## config.mk

```make
export PLATFORM = asap7
export DESIGN_NAME = display_scan_controller_flat
export DESIGN_NICKNAME = d
export VERILOG_FILES = /design/src/rtl/display_scan_controller_if.sv /design/src/rtl/display_scan_controller.sv /design/src/flat_wrapper.sv
export SDC_FILE = /design/constraint.sdc
export NUM_CORES = 1
export LEC_CHECK = 0
export ABC_AREA = 1
export ABC_CLOCK_PERIOD_IN_PS = 360
export BUFFER_PORTS_ARGS = -buffer_cell BUFx2_ASAP7_75t_R
export CORE_UTILIZATION = 40
export CORNER = BC
export CTS_CLUSTER_DIAMETER = 10
export DETAILED_ROUTE_END_ITERATION = 16
export PLACE_DENSITY_LB_ADDON = 0.1
export SLEW_MARGIN = 20
export SYNTH_ARGS = -nofsm -noshare
export SYNTH_HDL_FRONTEND = slang
export SYNTH_SLANG_ARGS = --single-unit
```

## constraint.sdc

```tcl
# times in ps, capacitances in fF
create_clock -name clk -period 360 [get_ports clk]
set_input_delay 108 -clock clk [delete_from_list [all_inputs] [get_ports clk]]
set_output_delay 108 -clock clk [all_outputs]
set_load 5 [all_outputs]
```

## src/rtl/display_scan_controller_if.sv

```systemverilog
// Frame-load handshake and decoder-drive bundle for display_scan_controller.
//   load      : request to capture value/dp_in into the shadow frame
//   value     : one nibble per digit, digit 0 in bits [3:0]
//   dp_in     : decimal-point flag per digit
//   load_ack  : one-cycle pulse when the shadow frame becomes active
//   busy      : a captured shadow frame is waiting for the next frame boundary
//   bcd       : nibble to the shared hex-to-seven-segment decoder
//   dp        : decimal point for the digit currently selected
//   digit_sel : one-hot digit enable, active high, all zero when dark
// master = frame producer; slave = scan controller.
interface display_scan_controller_if #(
  parameter int DIGITS = 4
);
  logic                  load;
  logic [4*DIGITS-1:0]   value;
  logic [DIGITS-1:0]     dp_in;
  logic                  load_ack;
  logic                  busy;
  logic [3:0]            bcd;
  logic                  dp;
  logic [DIGITS-1:0]     digit_sel;

  modport master (
    output load, value, dp_in,
    input  load_ack, busy, bcd, dp, digit_sel
  );

  modport slave (
    input  load, value, dp_in,
    output load_ack, busy, bcd, dp, digit_sel
  );
endinterface

```

## src/rtl/display_scan_controller.sv

```systemverilog
// Time-multiplexed scan of DIGITS common-cathode positions through one shared
// hex-to-seven-segment decoder. Every digit slot is BLANK_CYCLES dark clocks
// (bcd/dp settle while no digit is enabled) followed by SHOW_CYCLES lit clocks.
// New frames enter a shadow register via load/ack and are promoted to the
// active frame only on the edge that starts digit 0, so a scan never mixes
// two frames.
// Ports:
//   clk    : system clock, rising edge
//   reset  : asynchronous, active-high; clears FSM, frames and outputs
//   enable : 1 = scan runs; 0 = go dark once the current lit slot finishes
//   bus    : display_scan_controller_if.slave (load/value/dp_in in,
//            load_ack/busy/bcd/dp/digit_sel out, all outputs registered)
module display_scan_controller #(
  parameter int DIGITS       = 4,
  parameter int SHOW_CYCLES  = 1000,
  parameter int BLANK_CYCLES = 2
) (
  input  logic                        clk,
  input  logic                        reset,
  input  logic                        enable,
  display_scan_controller_if.slave    bus
);

  localparam int MAX_CYC = (SHOW_CYCLES > BLANK_CYCLES) ? SHOW_CYCLES : BLANK_CYCLES;
  // A one-cycle maximum would give a zero-width counter; keep at least one bit.
  localparam int CNT_W   = (MAX_CYC > 1) ? $clog2(MAX_CYC) : 1;
  localparam int IDX_W   = $clog2(DIGITS);

  localparam logic [CNT_W-1:0] BLANK_LAST = CNT_W'(BLANK_CYCLES - 1);
  localparam logic [CNT_W-1:0] SHOW_LAST  = CNT_W'(SHOW_CYCLES - 1);
  localparam logic [IDX_W-1:0] IDX_LAST   = IDX_W'(DIGITS - 1);

  typedef enum logic [1:0] {IDLE, BLANK, SHOW} state_t;

  state_t                state;
  logic [CNT_W-1:0]      cnt;
  logic [IDX_W-1:0]      idx;

  logic [4*DIGITS-1:0]   shadow_val;
  logic [DIGITS-1:0]     shadow_dp;
  logic [4*DIGITS-1:0]   active_val;
  logic [DIGITS-1:0]     active_dp;

  logic                  busy_r;
  logic                  load_ack_r;
  logic [3:0]            bcd_r;
  logic                  dp_r;
  logic [DIGITS-1:0]     digit_sel_r;

  logic                  show_done;
  logic                  enter_d0;
  logic                  xfer;
  logic [IDX_W-1:0]      nidx;
  logic [4*DIGITS-1:0]   src_val;
  logic [DIGITS-1:0]     src_dp;
  logic [3:0]            next_bcd;
  logic                  next_dp;

  function automatic logic [DIGITS-1:0] onehot(input logic [IDX_W-1:0] i);
    onehot = {{(DIGITS-1){1'b0}}, 1'b1} << i;
  endfunction

  // Slot sequencing decisions shared by the frame and scan registers.
  // nidx is the index the next BLANK will use: idx+1 (wrapping) from SHOW,
  // 0 from IDLE. When the transfer happens on this edge, the new digit 0
  // entry comes straight from the shadow so the first lit digit is new data.
  always_comb begin
    show_done = (state == SHOW) && (cnt == SHOW_LAST);
    enter_d0  = ((state == IDLE) && enable) ||
                (show_done && enable && (idx == IDX_LAST));
    xfer      = enter_d0 && busy_r;
    nidx      = '0;
    if ((state == SHOW) && (idx != IDX_LAST))
      nidx = idx + IDX_W'(1);
    src_val   = xfer ? shadow_val : active_val;
    src_dp    = xfer ? shadow_dp  : active_dp;
    next_bcd  = src_val[{nidx, 2'b00} +: 4];
    next_dp   = src_dp[nidx];
  end

  // Shadow/active frames and the load handshake. A transfer on the same edge
  // as a load wins; the load is dropped and the requester sees busy fall.
  always_ff @(posedge clk or posedge reset) begin
    if (reset) begin
      shadow_val <= '0;
      shadow_dp  <= '0;
      active_val <= '0;
      active_dp  <= '0;
      busy_r     <= 1'b0;
      load_ack_r <= 1'b0;
    end else begin
      load_ack_r <= 1'b0;
      if (xfer) begin
        active_val <= shadow_val;
        active_dp  <= shadow_dp;
        busy_r     <= 1'b0;
        load_ack_r <= 1'b1;
      end else if (bus.load && !busy_r) begin
        shadow_val <= bus.value;
        shadow_dp  <= bus.dp_in;
        busy_r     <= 1'b1;
      end
    end
  end

  // Scan FSM. digit_sel is cleared on the same edge bcd/dp change, so the
  // decoder input only ever moves while every digit is dark.
  always_ff @(posedge clk or posedge reset) begin
    if (reset) begin
      state       <= IDLE;
      cnt         <= '0;
      idx         <= '0;
      bcd_r       <= 4'h0;
      dp_r        <= 1'b0;
      digit_sel_r <= '0;
    end else begin
      case (state)
        IDLE: begin
          digit_sel_r <= '0;
          if (enable) begin
            state <= BLANK;
            idx   <= '0;
            cnt   <= '0;
            bcd_r <= next_bcd;
            dp_r  <= next_dp;
          end
        end
        BLANK: begin
          if (cnt == BLANK_LAST) begin
            state       <= SHOW;
            cnt         <= '0;
            digit_sel_r <= onehot(idx);
          end else begin
            cnt <= cnt + CNT_W'(1);
          end
        end
        SHOW: begin
          if (show_done) begin
            digit_sel_r <= '0;
            cnt         <= '0;
            if (enable) begin
              state <= BLANK;
              idx   <= nidx;
              bcd_r <= next_bcd;
              dp_r  <= next_dp;
            end else begin
              // Restart always begins at digit 0.
              state <= IDLE;
              idx   <= '0;
            end
          end else begin
            cnt <= cnt + CNT_W'(1);
          end
        end
        default: begin
          state       <= IDLE;
          cnt         <= '0;
          idx         <= '0;
          digit_sel_r <= '0;
        end
      endcase
    end
  end

  assign bus.busy      = busy_r;
  assign bus.load_ack  = load_ack_r;
  assign bus.bcd       = bcd_r;
  assign bus.dp        = dp_r;
  assign bus.digit_sel = digit_sel_r;

endmodule

```

## src/flat_wrapper.sv

```systemverilog
// flat-port wrapper written by rule: the top's interface ports become plain ports
module display_scan_controller_flat 
#(
  parameter int DIGITS       = 4,
  parameter int SHOW_CYCLES  = 1000,
  parameter int BLANK_CYCLES = 2
)
  (clk, reset, enable, bus_load, bus_value, bus_dp_in, bus_load_ack, bus_busy, bus_bcd, bus_dp, bus_digit_sel);
  display_scan_controller_if #(.DIGITS(DIGITS)) bus_i ();
  input  logic clk;
  input  logic reset;
  input  logic enable;
  input wire logic [$bits(bus_i.load)-1:0] bus_load;
  input wire logic [$bits(bus_i.value)-1:0] bus_value;
  input wire logic [$bits(bus_i.dp_in)-1:0] bus_dp_in;
  output wire logic [$bits(bus_i.load_ack)-1:0] bus_load_ack;
  output wire logic [$bits(bus_i.busy)-1:0] bus_busy;
  output wire logic [$bits(bus_i.bcd)-1:0] bus_bcd;
  output wire logic [$bits(bus_i.dp)-1:0] bus_dp;
  output wire logic [$bits(bus_i.digit_sel)-1:0] bus_digit_sel;
  assign bus_i.load = bus_load;
  assign bus_i.value = bus_value;
  assign bus_i.dp_in = bus_dp_in;
  assign bus_load_ack = bus_i.load_ack;
  assign bus_busy = bus_i.busy;
  assign bus_bcd = bus_i.bcd;
  assign bus_dp = bus_i.dp;
  assign bus_digit_sel = bus_i.digit_sel;
  display_scan_controller #(.DIGITS(DIGITS), .SHOW_CYCLES(SHOW_CYCLES), .BLANK_CYCLES(BLANK_CYCLES)) u_core (.clk(clk), .reset(reset), .enable(enable), .bus(bus_i));
endmodule
```

After elaboration in Yosys (flattened, before gate mapping)

Cells that the tools add are included.
Widths: inputs -> output; s select.

Muxes and demuxes: 30
Shifts and indexed selects: 2
Reduce and logical (&&, ||, !) cells: 17
Bitwise operators: 2
Magnitude comparators: 1
Add/sub/neg operators: 2
Equal/unequal tests: 9

Operator list:

| operator              | number |
|---|---|
| $mux 10               | 3 |
| $pmux 10 s3           | 1 |
| $mux 4                | 5 |
| $mux 16               | 1 |
| $pmux 4 s2            | 2 |
| $shiftx 16x5->4       | 1 |
| $mux 2                | 7 |
| $pmux 2 s3            | 2 |
| $add 10x1->10 const B | 1 |
| $eq 10x1->1 const B   | 1 |
| $eq 10x10->1 const B  | 1 |
| $logic_and 1x1->1     | 7 |
| $mux 1                | 7 |
| $reduce_and 2->1      | 3 |
| $reduce_and 3->1      | 2 |
| $eq 2x2->1 const B    | 2 |
| $ne 2x1->1 const B    | 2 |
| $ne 2x2->1 const B    | 2 |
| $reduce_bool 2->1     | 2 |
| $shl 1x2->4 const A   | 1 |
| $lt 2x3->1 const B    | 1 |
| $add 2x1->2 const B   | 1 |
| $bmux 1 s2            | 1 |
| $eq 2x1->1 const B    | 1 |
| 5 further kinds       | 6 |

Logic and storage cells: 75
Flip-flop bits (word level): 65
Input port bits: 24

Longest topological paths before layout

Gate-level depths: netlist (run 1).

Depth in word-level cells: 12
Depth in mapped cells: 12
Mapped depth without buffers: 11

Worst setup path after synthesis (run 1)

No wires, ideal clock.

Path type: in2reg
Start: input enable
End: register u_core.cnt[9]
Stages: 8
Setup slack: 101.7 ps
Arrival time: 243.6 ps
Path through: INVx1 > AND3x1 > INVx1 > AND3x1 > AND3x1 > NAND2x1 > XOR2x2 > AND2x2

Cells in the longest elaborated chain, start to end: 1

Ends and longest elaborated chain:

| item                        | RTL line                       | source |
|---|---|---|
| start: declaration          | flat_wrapper.sv:12             | `input logic enable;` |
| $ne 2x2->1 (no source line) | n/a                            |  |
| end signal: assignment      | display_scan_controller.sv:134 | `cnt <= cnt + CNT_W'(1);` |
| end signal: assignment      | display_scan_controller.sv:152 | `cnt <= cnt + CNT_W'(1);` |
| end: declaration            | display_scan_controller.sv:36  | `logic [CNT_W-1:0] cnt;` |

No other way between the ends.
A chain may end at the register's enable or synchronous reset.

Worst setup path in the final report (run 1)

Start: input enable
End: register u_core.bcd_r[2] (netlist: u_core.bus.bcd[2])

Cells in the longest elaborated chain, start to end: 9

Ends and longest elaborated chain:

| item                            | RTL line                                                       | source |
|---|---|---|
| $logic_and 1x1->1 (2 in series) | display_scan_controller.sv:70                                  | `(show_done && enable && (idx == IDX_LAST));` |
| $logic_or 1x1->1                | display_scan_controller.sv:69                                  | `enter_d0 = ((state == IDLE) && enable) \|\|` |
| $logic_and 1x1->1               | display_scan_controller.sv:71                                  | `xfer = enter_d0 && busy_r;` |
| $mux 16                         | display_scan_controller.sv:75                                  | `src_val = xfer ? shadow_val : active_val;` |
| $shiftx 16x5->4                 | display_scan_controller.sv:77                                  | `next_bcd = src_val[{nidx, 2'b00} +: 4];` |
| $mux 4 (*)                      | display_scan_controller.sv:120, display_scan_controller.sv:141 |  |
| $mux 4                          | display_scan_controller.sv:138                                 | `if (show_done) begin` |
| $pmux 4 s2 (*)                  | display_scan_controller.sv:117                                 | `case (state)` |
| end signal: assignment          | display_scan_controller.sv:124                                 | `bcd_r <= next_bcd;` |
| end signal: assignment          | display_scan_controller.sv:144                                 | `bcd_r <= next_bcd;` |
| end: declaration                | display_scan_controller.sv:46                                  | `logic [3:0] bcd_r;` |

Every way passes the cells marked *; elsewhere a longest branch is shown, timed or not. The select of a mux whose other input is x is not followed.

==> results.tsv, run 1 <==
stage	metric	value	unit
worst_setup_path	timing.rr.start	u_core.state[0]$_DFFE_PP0P_	
worst_setup_path	path_class	primary input to flop	
place	dp_hpwl	648	um
worst_setup_path	cp-start-kind	primary input	
outcome	status	finished, final reports clean	
pwr	peakVddDrop	0.006809	V
routing	vias_per_cell	5.929	
worst_setup_path	crit_arrival	286	ps
timing	min_period	255.4	ps
worst_hold_path	hold_path_end	u_core.bus.digit_sel[0]$_DFFE_PP0P_	
floorplan	rows	41	
routing	ant_nets	0	
clocking	clockRootBuffer	BUFx4	
clocking	cts_sinks	65	
worst_hold_path	hold_start	u_core.bus.digit_sel[0]$_DFFE_PP0P_	
worst_setup_path	crit_slowest_cell	NAND2x1	
place	place_area	57.18	um2
routing	dr.pass1.iters	2	
routing	num_vias	3196	
global_route	grt_pass1_vias	3052	
global_route	grt_pass1_wl	1458	um
timing	tightestPinTransition	134.4	ps
finish	n_antenna_cell	0	
worst_setup_path	reg2reg_to	u_core.bus.bcd[2]$_DFFE_PP0P_	
synthesis	yosysTopAreaCellShare	49.13	%
worst_hold_path	hp-class	flop to flop	
routing	wl_m4	52	um
synthesis	synth_warnings	1	
floorplan	die_h	13.20	um
clocking	cts_setup_buffers	0	
global_route	gr-total-overflow	0	
synthesis	avgSynthCellArea	0.1429	um2
place	io_buffers	34	
clocking	ctsHoldBuffers	0	
clocking	clk_pin_slew	15	ps
synthesis	synth-seq-cells	65	
clocking	clock_latency	46	ps
place	pre_cts_slack	69.28	ps
routing	drc	0	
clocking	max-clock-path-buffers	2	
worst_setup_path	cp-end-kind	flop	
timing	setup_violations	0	
worst_setup_path	reg2reg_depth	12	
finish	fin_area	59.08	um2
synthesis	yosysSeqAreaShare	49.13	%
worst_setup_path	cpPeakStageDelay	40	ps
synthesis	syn_inst	351	
timing	post-route-period-util	70.95	%
place	gp_congestion	0.5067	
clocking	cts_resized	0	
routing	wirelength	878	um
timing	fin_tns_setup	0	ps
finish	syn2layout_area_growth	17.79	%
timing	finalMaxSlewViolations	0	
timing	rsz0062_at_grt	no	
timing	skew	2.827	ps
floorplan	die-area	174.2	um2
synthesis	synthDistinctLibCells	28	
routing	first_iter_violations	89	
run	cap_violations	0	
pwr	cellPowerDensity	20880	nW/um2
global_route	grt_usage	6.530	%
synthesis	netlist_area	50.16	um2
floorplan	io_pins	35	
routing	wl_per_cell	1.629	um
clocking	cts.htree.levels	3	
worst_setup_path	crit_fanout	32	
clocking	numCtsBuffers	9	
finish	fin_nets	476	
synthesis	yosysTopAreaCell	DFFASRHQNx1	
clocking	tritoncts	done	
worst_setup_path	cp.required	391	ps
worst_setup_path	worst-r2r-setup-slack	110	ps
timing	hold_viol	0	
floorplan	core_region_area	123.1	um2
floorplan	die-width	13.20	um
routing	wl_m2	406	um
timing	max_slew_margin	57.99	%
finish	layout-drive-gt1-share	22.98	%
worst_setup_path	path_cells	BUFx2 > NAND2x1 > AOI21x1 > BUFx6f > NAND2x1 > NAND2x1 > AOI21x1 > AOI21x1 > AOI21x1	
routing	m3_wirelength	393	um
synthesis	synth.top_cells.by_area	DFFASRHQNx1, NAND2x1, NOR2x1, AOI21x1, AO21x1	
pwr	p_leak	27.43	nW
worst_hold_path	hold_depth	2	
finish	finalNonFillerCells	539	
timing	worst_slack	104.6	ps
floorplan	start_util	40.73	%
place	placedCellCount	523	
global_route	grt_max_degree	42	
worst_setup_path	path_common_cell	AOI21x1	
timing	fmax	3.915	GHz
==> stage by stage <==
stage | util [%] | power, mW | hold WS, ps
3_5_place_dp | 46.44 | 1.023 | 46.44
6_report | 47.98 | 1.234 | 46.35
5_1_grt | 47.98 | 1.283 | 48.52
3_3_place_gp | 46.44 | 1.018 | 46.14
2_1_floorplan | - | 0.9588 | 46.54
4_1_cts | 47.98 | 1.241 | 46.76
==> cell type report <==
class / instances / area, um2
Clock buffer: 15 / 1.823
Clock inverter: 1 / 0.07290
Fill cell: 692 / 64.06
Inverter: 54 / 2.435
Multi-Input combinational cell: 220 / 22.02
Sequential cell: 65 / 24.64
Tap cell: 82 / 2.391
Tie cell: 65 / 2.843
Timing Repair Buffer: 37 / 2.858
==> logic make-up after synthesis <==
| family | count (synthesis) | share of synthesized area, % |
|---|---|---|
| xor+xnor | 1 | 0.3198 |
| simple gates | 135 | 25.90 |
| flops | 65 | 49.13 |
| compound gates | 84 | 17.67 |
| buf+inv | 65 | 6.890 |
| other cells | 1 | 0.08721 |
==> routing by layer <==
| metal | track usage [%] | vias to the layer above | share of wire [%] |
|---|---|---|---|
| M5 | 2.671 | 0 | 3.0 |
| M1 | - | 1248 | - |
| M2 | 16.87 | 1782 | 46 |
| M4 | 1.695 | 30 | 5.9 |
| M7 | 0 | - | 0 |
| M3 | 11.27 | 136 | 45 |
| M6 | 0 | 0 | 0 |
==> where the power goes <==
group	internal [mW]	switching [mW]	total [mW]
logic	0.221	0.314	0.536
registers	0.399	0.0792	0.478
clock network	0.124	0.0959	0.220
total	0.744	0.489	1.23
==> critical path, delay by kind of cell <==
family	cells	cell delay, ps
AOI/OAI and AO/OA	4	48
buffers and inverters	2	40
and+or+nand+nor	3	71
==> worst max path at each step <==
stage	start	to	slack (ps)	depth (start not counted)
floorplan	enable	u_core.cnt[9]$_DFFE_PP0P_	102	8
global placement	enable	u_core.bus.dp$_DFFE_PP0P_	70	8
detailed placement	enable	u_core.bus.dp$_DFFE_PP0P_	69	8
CTS	u_core.state[0]$_DFFE_PP0P_	u_core.idx[1]$_DFFE_PP0P_	113	9
global route	enable	u_core.bus.bcd[2]$_DFFE_PP0P_	98	9
finish	enable	u_core.bus.bcd[2]$_DFFE_PP0P_	105	9
==> cell usage after synthesis (all sizes together) <==
cell type and number:
AND2 18, AND3 13, AND4 2, AND5 2
AO21 29, AO32 4, AOI21 27, BUF 11
DFFASRHQN 65, INV 54, NAND2 46, NAND3 1
NOR2 41, NOR3 1, OA21 6, OA211 2
OAI21 16, OR2 10, OR4 1, TIEHI 1
XOR2 1
==> sequential cells by signal, summed over array words and instances, names as in the netlist, 2 cells and up <==
name / flops
u_core.active_dp: 4
u_core.active_val: 16
u_core.bus.bcd: 4
u_core.shadow_dp: 4
u_core.cnt: 10
u_core.state: 2
u_core.bus.digit_sel: 4
u_core.shadow_val: 16
u_core.idx: 2
==> layout by cell type (no fill, tap or decap), types with 3 or more instances in the layout <==
master / instances
NAND2x2: 7
BUFx2: 36
INVx1: 50
NOR2x2: 4
BUFx8: 3
NOR2x1: 37
TIEHIx1: 65
BUFx4: 9
OAI21x1: 16
AOI21x1: 27
NAND2x1: 39
INVx2: 3
DFFASRHQNx1: 65
AND2x2: 13
AND2x4: 5
AO32x1: 4
OA21x2: 6
AND3x1: 13
AO21x1: 29
OR2x2: 10
(Power assumes the default switching activity.)
==> run 2, diff against run 1 <==
--- a/config.mk
+++ b/config.mk
@@ -6,7 +6,7 @@
 export NUM_CORES = 1
 export LEC_CHECK = 0
 export ABC_AREA = 1
-export ABC_CLOCK_PERIOD_IN_PS = 360
+export ABC_CLOCK_PERIOD_IN_PS = 252
 export BUFFER_PORTS_ARGS = -buffer_cell BUFx2_ASAP7_75t_R
 export CORE_UTILIZATION = 40
 export CORNER = BC
==> constraint.sdc (replaced) <==
# times in ps, capacitances in fF
create_clock -name clk -period 252 [get_ports clk]
set_input_delay 75.6 -clock clk [delete_from_list [all_inputs] [get_ports clk]]
set_output_delay 75.6 -clock clk [all_outputs]
set_load 5 [all_outputs]
==> run 2 against run 1 <==
Register-to-register slack got worse by 84 ps. Wire length increased by 0.46%. Critical endpoint is now u_core.bus.bcd[0]$_DFFE_PP0P_. Clock skew about the same. Setup slack got worse by 79 ps. Critical path type is now flop to flop. Critical path depth increased by 1. Final area increased by 1.4%. Clock-buffer cell count unchanged.
==> results.tsv, run 2 (synthesis gave the netlist of run 1 again) <==
stage	metric	value	unit
run	cap_violations	0	
routing	m3_wirelength	400	um
routing	top_layer_used	M5	
worst_setup_path	timing.rr.start	u_core.state[1]$_DFFE_PP0P_	
timing	skew	2.797	ps
clocking	cts_sinks	65	
pwr	p_int	1.075	mW
place	pre_cts_slack	16.81	ps
pwr	finalPower	1.778	mW
worst_setup_path	crit_arrival	259	ps
routing	drc	0	
clocking	max-clock-path-buffers	2	
timing	min_period	226.6	ps
worst_setup_path	cp.depth	10	
clocking	ctsHoldBuffers	0	
finish	fillers	678	
floorplan	start_util	40.73	%
worst_setup_path	cp-end-kind	flop	
global_route	grt_pass1_vias	3036	
worst_setup_path	crit_fanout	19	
floorplan	rows	41	
routing	dr.pass1.iters	3	
pwr	peakVddDrop	0.009383	V
global_route	gr-total-overflow	0	
routing	num_vias	3279	
timing	worst_slack	25.35	ps
place	gp_congestion	0.5408	
worst_hold_path	hp-class	primary input to flop	
clocking	clk_pin_slew	16	ps
timing	tightestPinTransition	74.42	ps
routing	vias_per_cell	5.984	
worst_setup_path	cpPeakStageDelay	59	ps
global_route	grt_max_degree	45	
pwr	p_clk_share	17.5	%
timing	hold_viol	0	
clocking	clockRootBuffer	BUFx4	
routing	wl_m2	397	um
timing	post-route-period-util	89.94	%
clocking	cts_setup_buffers	0	
worst_setup_path	path_class	flop to flop	
routing	wl_per_cell	1.609	um
finish	final_cell_mix	DFFASRHQNx1, TIEHIx1, INVx1	
worst_setup_path	cp-start-kind	flop	
timing	whs	40.33	ps
routing	wirelength	882	um
outcome	status	finished, final reports clean	
clocking	numCtsBuffers	9	
routing	wl_m4	54	um
worst_setup_path	critPathLaunch	u_core.state[1]$_DFFE_PP0P_	
pwr	cellPowerDensity	29700	nW/um2
floorplan	core_region_area	123.1	um2
timing	rsz0062_at_grt	no	
worst_setup_path	reg2reg_to	u_core.bus.bcd[0]$_DFFE_PP0P_	
worst_setup_path	cp.required	284	ps
global_route	grt_pass1_wl	1467	um
worst_setup_path	cp_num_buf_inv	1	
timing	max_slew_margin	76.74	%
pwr	p_sw	0.7035	mW
worst_setup_path	crit_slowest_cell	DFFASRHQNx1	
finish	n_antenna_cell	0	
timing	fin_tns_setup	0	ps
clocking	cts_resized	0	
worst_setup_path	path_cells	NOR2x2 > NAND2x2 > NOR2x1 > NAND3x1 > AOI21x1 > BUFx6f > OR2x2 > AOI21x1 > OAI21x1 > AOI21x1	
floorplan	die_h	13.20	um
pwr	pwr-share-comb	44.8	%
worst_setup_path	critPathTopFamily	simple AND/OR/NAND/NOR gates	
worst_setup_path	reg2reg_depth	10	
finish	syn2layout_area_growth	19.39	%
floorplan	die-width	13.20	um
global_route	grt_usage	6.509	%
worst_setup_path	path_common_cell	AOI21x1	
clocking	cts.htree.levels	3	
worst_setup_path	worst-r2r-setup-slack	25	ps
clocking	tritoncts	done	
timing	finalMaxSlewViolations	0	
worst_setup_path	critical_path.endpoint	u_core.bus.bcd[0]$_DFFE_PP0P_	
place	io_buffers	34	
timing	setup_violations	0	
pwr	p_leak	28.32	nW
pwr	seq_power_share	37.7	%
clocking	clock_latency	46	ps
routing	first_iter_violations	83	
floorplan	die-area	174.2	um2
routing	ant_nets	0	
finish	reg.largest.list	u_core.active_val (16), u_core.shadow_val (16), u_core.cnt (10)	
floorplan	io_pins	35	
place	dp_hpwl	645	um
timing	fmax	4.412	GHz
finish	fin_nets	485	
finish	layout-drive-gt1-share	24.46	%
pwr	switching_share	39.56	%
[run 2: changes by cell type in the layout (fill, tap and decap cells not counted)]
cell,before,now
BUFx12,1,2
BUFx2,36,37
BUFx3,1,9
BUFx6f,2,3
BUFx8,3,1
[run 2: worst reg2reg max path, delay by kind of cell, from the launching register on]
kind                   cells  stage delay (ps)
flip-flops                 1               59
AO/OA/AOI/OAI              4               42
AND/OR/NAND/NOR            5               91
buffers and inverters      1               21
[run 2: routing by layer]
layer	track usage, %	up-vias
M1	-	1266
M2	16.64	1849
M3	11.20	139
M4	1.718	25
M5	2.858	0
M6	0	0
M7	0	-
[run 2: power groups by stage]
stage / registers, mW / clock network (mW) / logic, mW
finish: 0.671 / 0.311 / 0.797
global route: 0.679 / 0.327 / 0.838
CTS: 0.673 / 0.315 / 0.800
detailed placement: 0.682 / 0 / 0.797
global placement: 0.681 / 0 / 0.794
floorplan: 0.677 / 0 / 0.692
[run 2: worst min path at each step]
stage	start	endpoint	slack, ps	cells past startpoint
after CTS	bus_dp_in[3]	u_core.shadow_dp[3]$_DFFE_PP0P_	39	2
after global routing	bus_value[5]	u_core.shadow_val[5]$_DFFE_PP0P_	37	2
after floorplan	u_core.active_val[13]$_DFF_PP0_	u_core.active_val[13]$_DFF_PP0_	47	2
after detailed placement	u_core.bus.digit_sel[2]$_DFFE_PP0P_	u_core.bus.digit_sel[2]$_DFFE_PP0P_	46	2
after global placement	u_core.bus.digit_sel[3]$_DFFE_PP0P_	u_core.bus.digit_sel[3]$_DFFE_PP0P_	46	2
final	bus_dp_in[1]	u_core.shadow_dp[1]$_DFFE_PP0P_	40	2
[run 2: per-stage QoR]
stage | area, um2 | std cells | utilization (%)
finish | 59.88 | 548 | 48.63
global route | 59.88 | 548 | 48.63
CTS | 59.88 | 548 | 48.63
detailed placement | 58.03 | 532 | 47.12
global placement | 58.03 | 532 | 47.12
floorplan | 52.95 | 415 | -
[run 2: area by class of cell]
type | count | area (um2) | area share, %
Multi-Input combinational cell | 220 | 22.02 | 36.77
Inverter | 54 | 2.435 | 4.066
Sequential cell | 65 | 24.64 | 41.15
Tap cell | 82 | 2.391 | 3.993
Clock buffer | 15 | 1.779 | 2.971
Tie cell | 65 | 2.843 | 4.748
Clock inverter | 1 | 0.07290 | 0.1217
Timing Repair Buffer | 46 | 3.703 | 6.185
==> run 3, diff against run 2 <==
--- a/config.mk
+++ b/config.mk
@@ -5,7 +5,7 @@
 export SDC_FILE = /design/constraint.sdc
 export NUM_CORES = 1
 export LEC_CHECK = 0
-export ABC_AREA = 1
+export ABC_AREA = 0
 export ABC_CLOCK_PERIOD_IN_PS = 252
 export BUFFER_PORTS_ARGS = -buffer_cell BUFx2_ASAP7_75t_R
 export CORE_UTILIZATION = 40
==> run 3 against run 2 <==
Via count fell by 9.3%. Critical path type unchanged. Synthesized cell count is 14% lower. Maximum frequency fell by 5.8%.
==> results.tsv, run 3 <==
stage	metric	value	unit
finish	multi_input_area	19.76	um2
finish	fillers	629	
worst_setup_path	cp-start-kind	flop	
timing	setup_violations	0	
global_route	grt_max_degree	66	
timing	min_period	240.6	ps
routing	dr.pass1.iters	3	
synthesis	synth_most_common_cell	DFFASRHQNx1	
synthesis	yosysTopAreaCell	DFFASRHQNx1	
clocking	max-clock-path-buffers	2	
routing	vias_per_cell	6.010	
worst_setup_path	cp-end-kind	flop	
outcome	status	finished, final reports clean	
timing	whs	39.80	ps
synthesis	postSynth.asyncResetShare	100.0	%
clocking	cts_setup_buffers	0	
finish	regArea	24.64	um2
synthesis	netlist_area	46.89	um2
timing	tightestPinTransition	97.69	ps
finish	layout-drive-gt1-share	32.61	%
floorplan	die-width	12.83	um
pwr	peakVddDrop	0.009484	V
synthesis	synth_compound_area_share	17.35	%
pwr	p_leak	28.21	nW
routing	num_vias	2975	
synthesis	synth.top_cells.by_area	DFFASRHQNx1, NAND2x1, OA21x2, AND2x2, AOI21x1	
worst_setup_path	cp.required	284	ps
clocking	cts_sinks	65	
floorplan	die-area	164.5	um2
synthesis	syn_inst	303	
synthesis	synth-seq-cells	65	
timing	rsz0062_at_grt	no	
floorplan	io_pins	35	
clocking	tritoncts	done	
timing	max_slew_margin	69.47	%
clocking	ctsHoldBuffers	0	
synthesis	yosysSeqAreaShare	52.55	%
finish	syn2layout_area_growth	21.05	%
synthesis	synth_warnings	1	
place	gp_congestion	0.5173	
synthesis	synth_xor_area_share	1.710	%
global_route	grt_usage	6.485	%
worst_hold_path	hp-class	flop to flop	
floorplan	start_util	41.23	%
synthesis	ys_top_cells_by_count	DFFASRHQNx1, NAND2x1, OA21x2	
floorplan	core_region_area	113.7	um2
clocking	cts.htree.levels	3	
synthesis	synthDistinctLibCells	31	
synthesis	yosysTopAreaCellShare	52.55	%
clocking	clockRootBuffer	BUFx4	
timing	skew	2.628	ps
global_route	grt_pass1_wl	1351	um
routing	ant_nets	0	
floorplan	die_h	12.83	um
finish	n_antenna_cell	0	
finish	fin_nets	437	
synthesis	synth_comb_area_leader	simple AND/OR/NAND/NOR gates	
run	cap_violations	0	
finish	fin_util	49.91	%
clocking	cts_resized	0	
synthesis	yosys.area_share.simple	23.07	%
global_route	gr-total-overflow	0	
floorplan	rows	39	
clocking	clk_pin_slew	16	ps
finish	reg.largest.list	u_core.active_val (16), u_core.shadow_val (16), u_core.cnt (10)	
clocking	numCtsBuffers	9	
timing	post-route-period-util	95.48	%
place	dp_hpwl	587.6	um
timing	hold_viol	0	
timing	fmax	4.156	GHz
routing	drc	0	
pwr	cellPowerDensity	30810	nW/um2
clocking	clock_latency	46	ps
synthesis	avgSynthCellArea	0.1547	um2
worst_setup_path	crit_arrival	273	ps
worst_setup_path	crit_fanout	18	
global_route	grt_pass1_vias	2796	
finish	final_cell_mix	DFFASRHQNx1, TIEHIx1, NAND2x1	
finish	finalNonFillerCells	495	
routing	wirelength	818	um
routing	wl_per_cell	1.653	um
place	placedCellCount	480	
timing	fin_tns_setup	0	ps
synthesis	synth_fa_ha_area_share	0	%
timing	finalMaxSlewViolations	0	
synthesis	synthFlopType	DFFASRHQNx1	
place	io_buffers	34	
routing	first_iter_violations	88	
worst_setup_path	path_class	flop to flop	
[run 3: cell types whose count changed in the layout (fill, tap and decap cells not counted), sizes merged, moves of 4 or more]
cell and change:
OR2 -6, OA21 +22, AOI21 -10, NOR2 -32, AND3 -4, OR3 +17, NAND2 -6, INV -31
BUF +4, AO21 -16, AND2 +9, OAI21 -9
[run 3: area by class of cell]
cell class / instances / area share, %
inverters: 24 / 1.927
tie cells: 65 / 5.009
clock buffers: 15 / 3.699
multi-input cells: 198 / 34.81
repair buffers: 50 / 7.141
well taps: 78 / 4.007
flip-flops and latches: 65 / 43.41
[run 3: cell families after synthesis]
logic type             count (synthesis)
AND/OR/NAND/NOR                      119
AO/OA/AOI/OAI                         74
flip-flops                            65
buffers and inverters                 39
XOR/XNOR                               5
other                                  1
[run 3: metal layers]
metal  track usage [%]  up-vias  routed length [um]
M1                   -     1168                   -
M2               15.67     1681                 356
M3               11.83       95                 387
M4               2.235       31                  48
M5               2.383        0                  25
M6                   0        0                   0
M7                   0        -                   0
[run 3: worst paths after layout]
kind	start	depth (start not counted)	to	slack [ps]
worst max-delay path	u_core.cnt[8]$_DFFE_PP0P_	7	u_core.bus.dp$_DFFE_PP0P_	11
worst min-delay path	u_core.shadow_val[6]$_DFFE_PP0P_	1	u_core.active_val[6]$_DFF_PP0_	40
worst max register to register	u_core.cnt[8]$_DFFE_PP0P_	7	u_core.bus.dp$_DFFE_PP0P_	11
worst min register to register	u_core.shadow_val[6]$_DFFE_PP0P_	1	u_core.active_val[6]$_DFF_PP0_	40
max in group asynchronous	reset	3	u_core.active_dp[1]$_DFF_PP0_	172
min in group asynchronous	reset	3	u_core.shadow_val[0]$_DFFE_PP0P_	50
[run 3: power breakdown]
part,internal (mW),switching (mW)
clock network,0.214,0.136
registers,0.576,0.114
logic,0.340,0.368
[run 3: critical path: stages (launching register included)]
cell and delay, ps:
DFFASRHQNx1 52, OR4x1 33, OR5x1 36, OA21x2 23
INVx3 19, OR3x1 17, AND5x1 30, OR3x1 12
[run 3: per-stage QoR]
| step | area [um2] | setup WS, ps | power (mW) |
|---|---|---|---|
| 5_1_grt | 56.76 | 5.293 | 1.810 |
| 4_1_cts | 56.76 | 13.97 | 1.758 |
| 3_5_place_dp | 54.66 | 4.526 | 1.411 |
| 6_report | 56.76 | 11.40 | 1.749 |
| 3_3_place_gp | 54.66 | 5.611 | 1.408 |
| 2_1_floorplan | 49.69 | 3.138 | 1.310 |
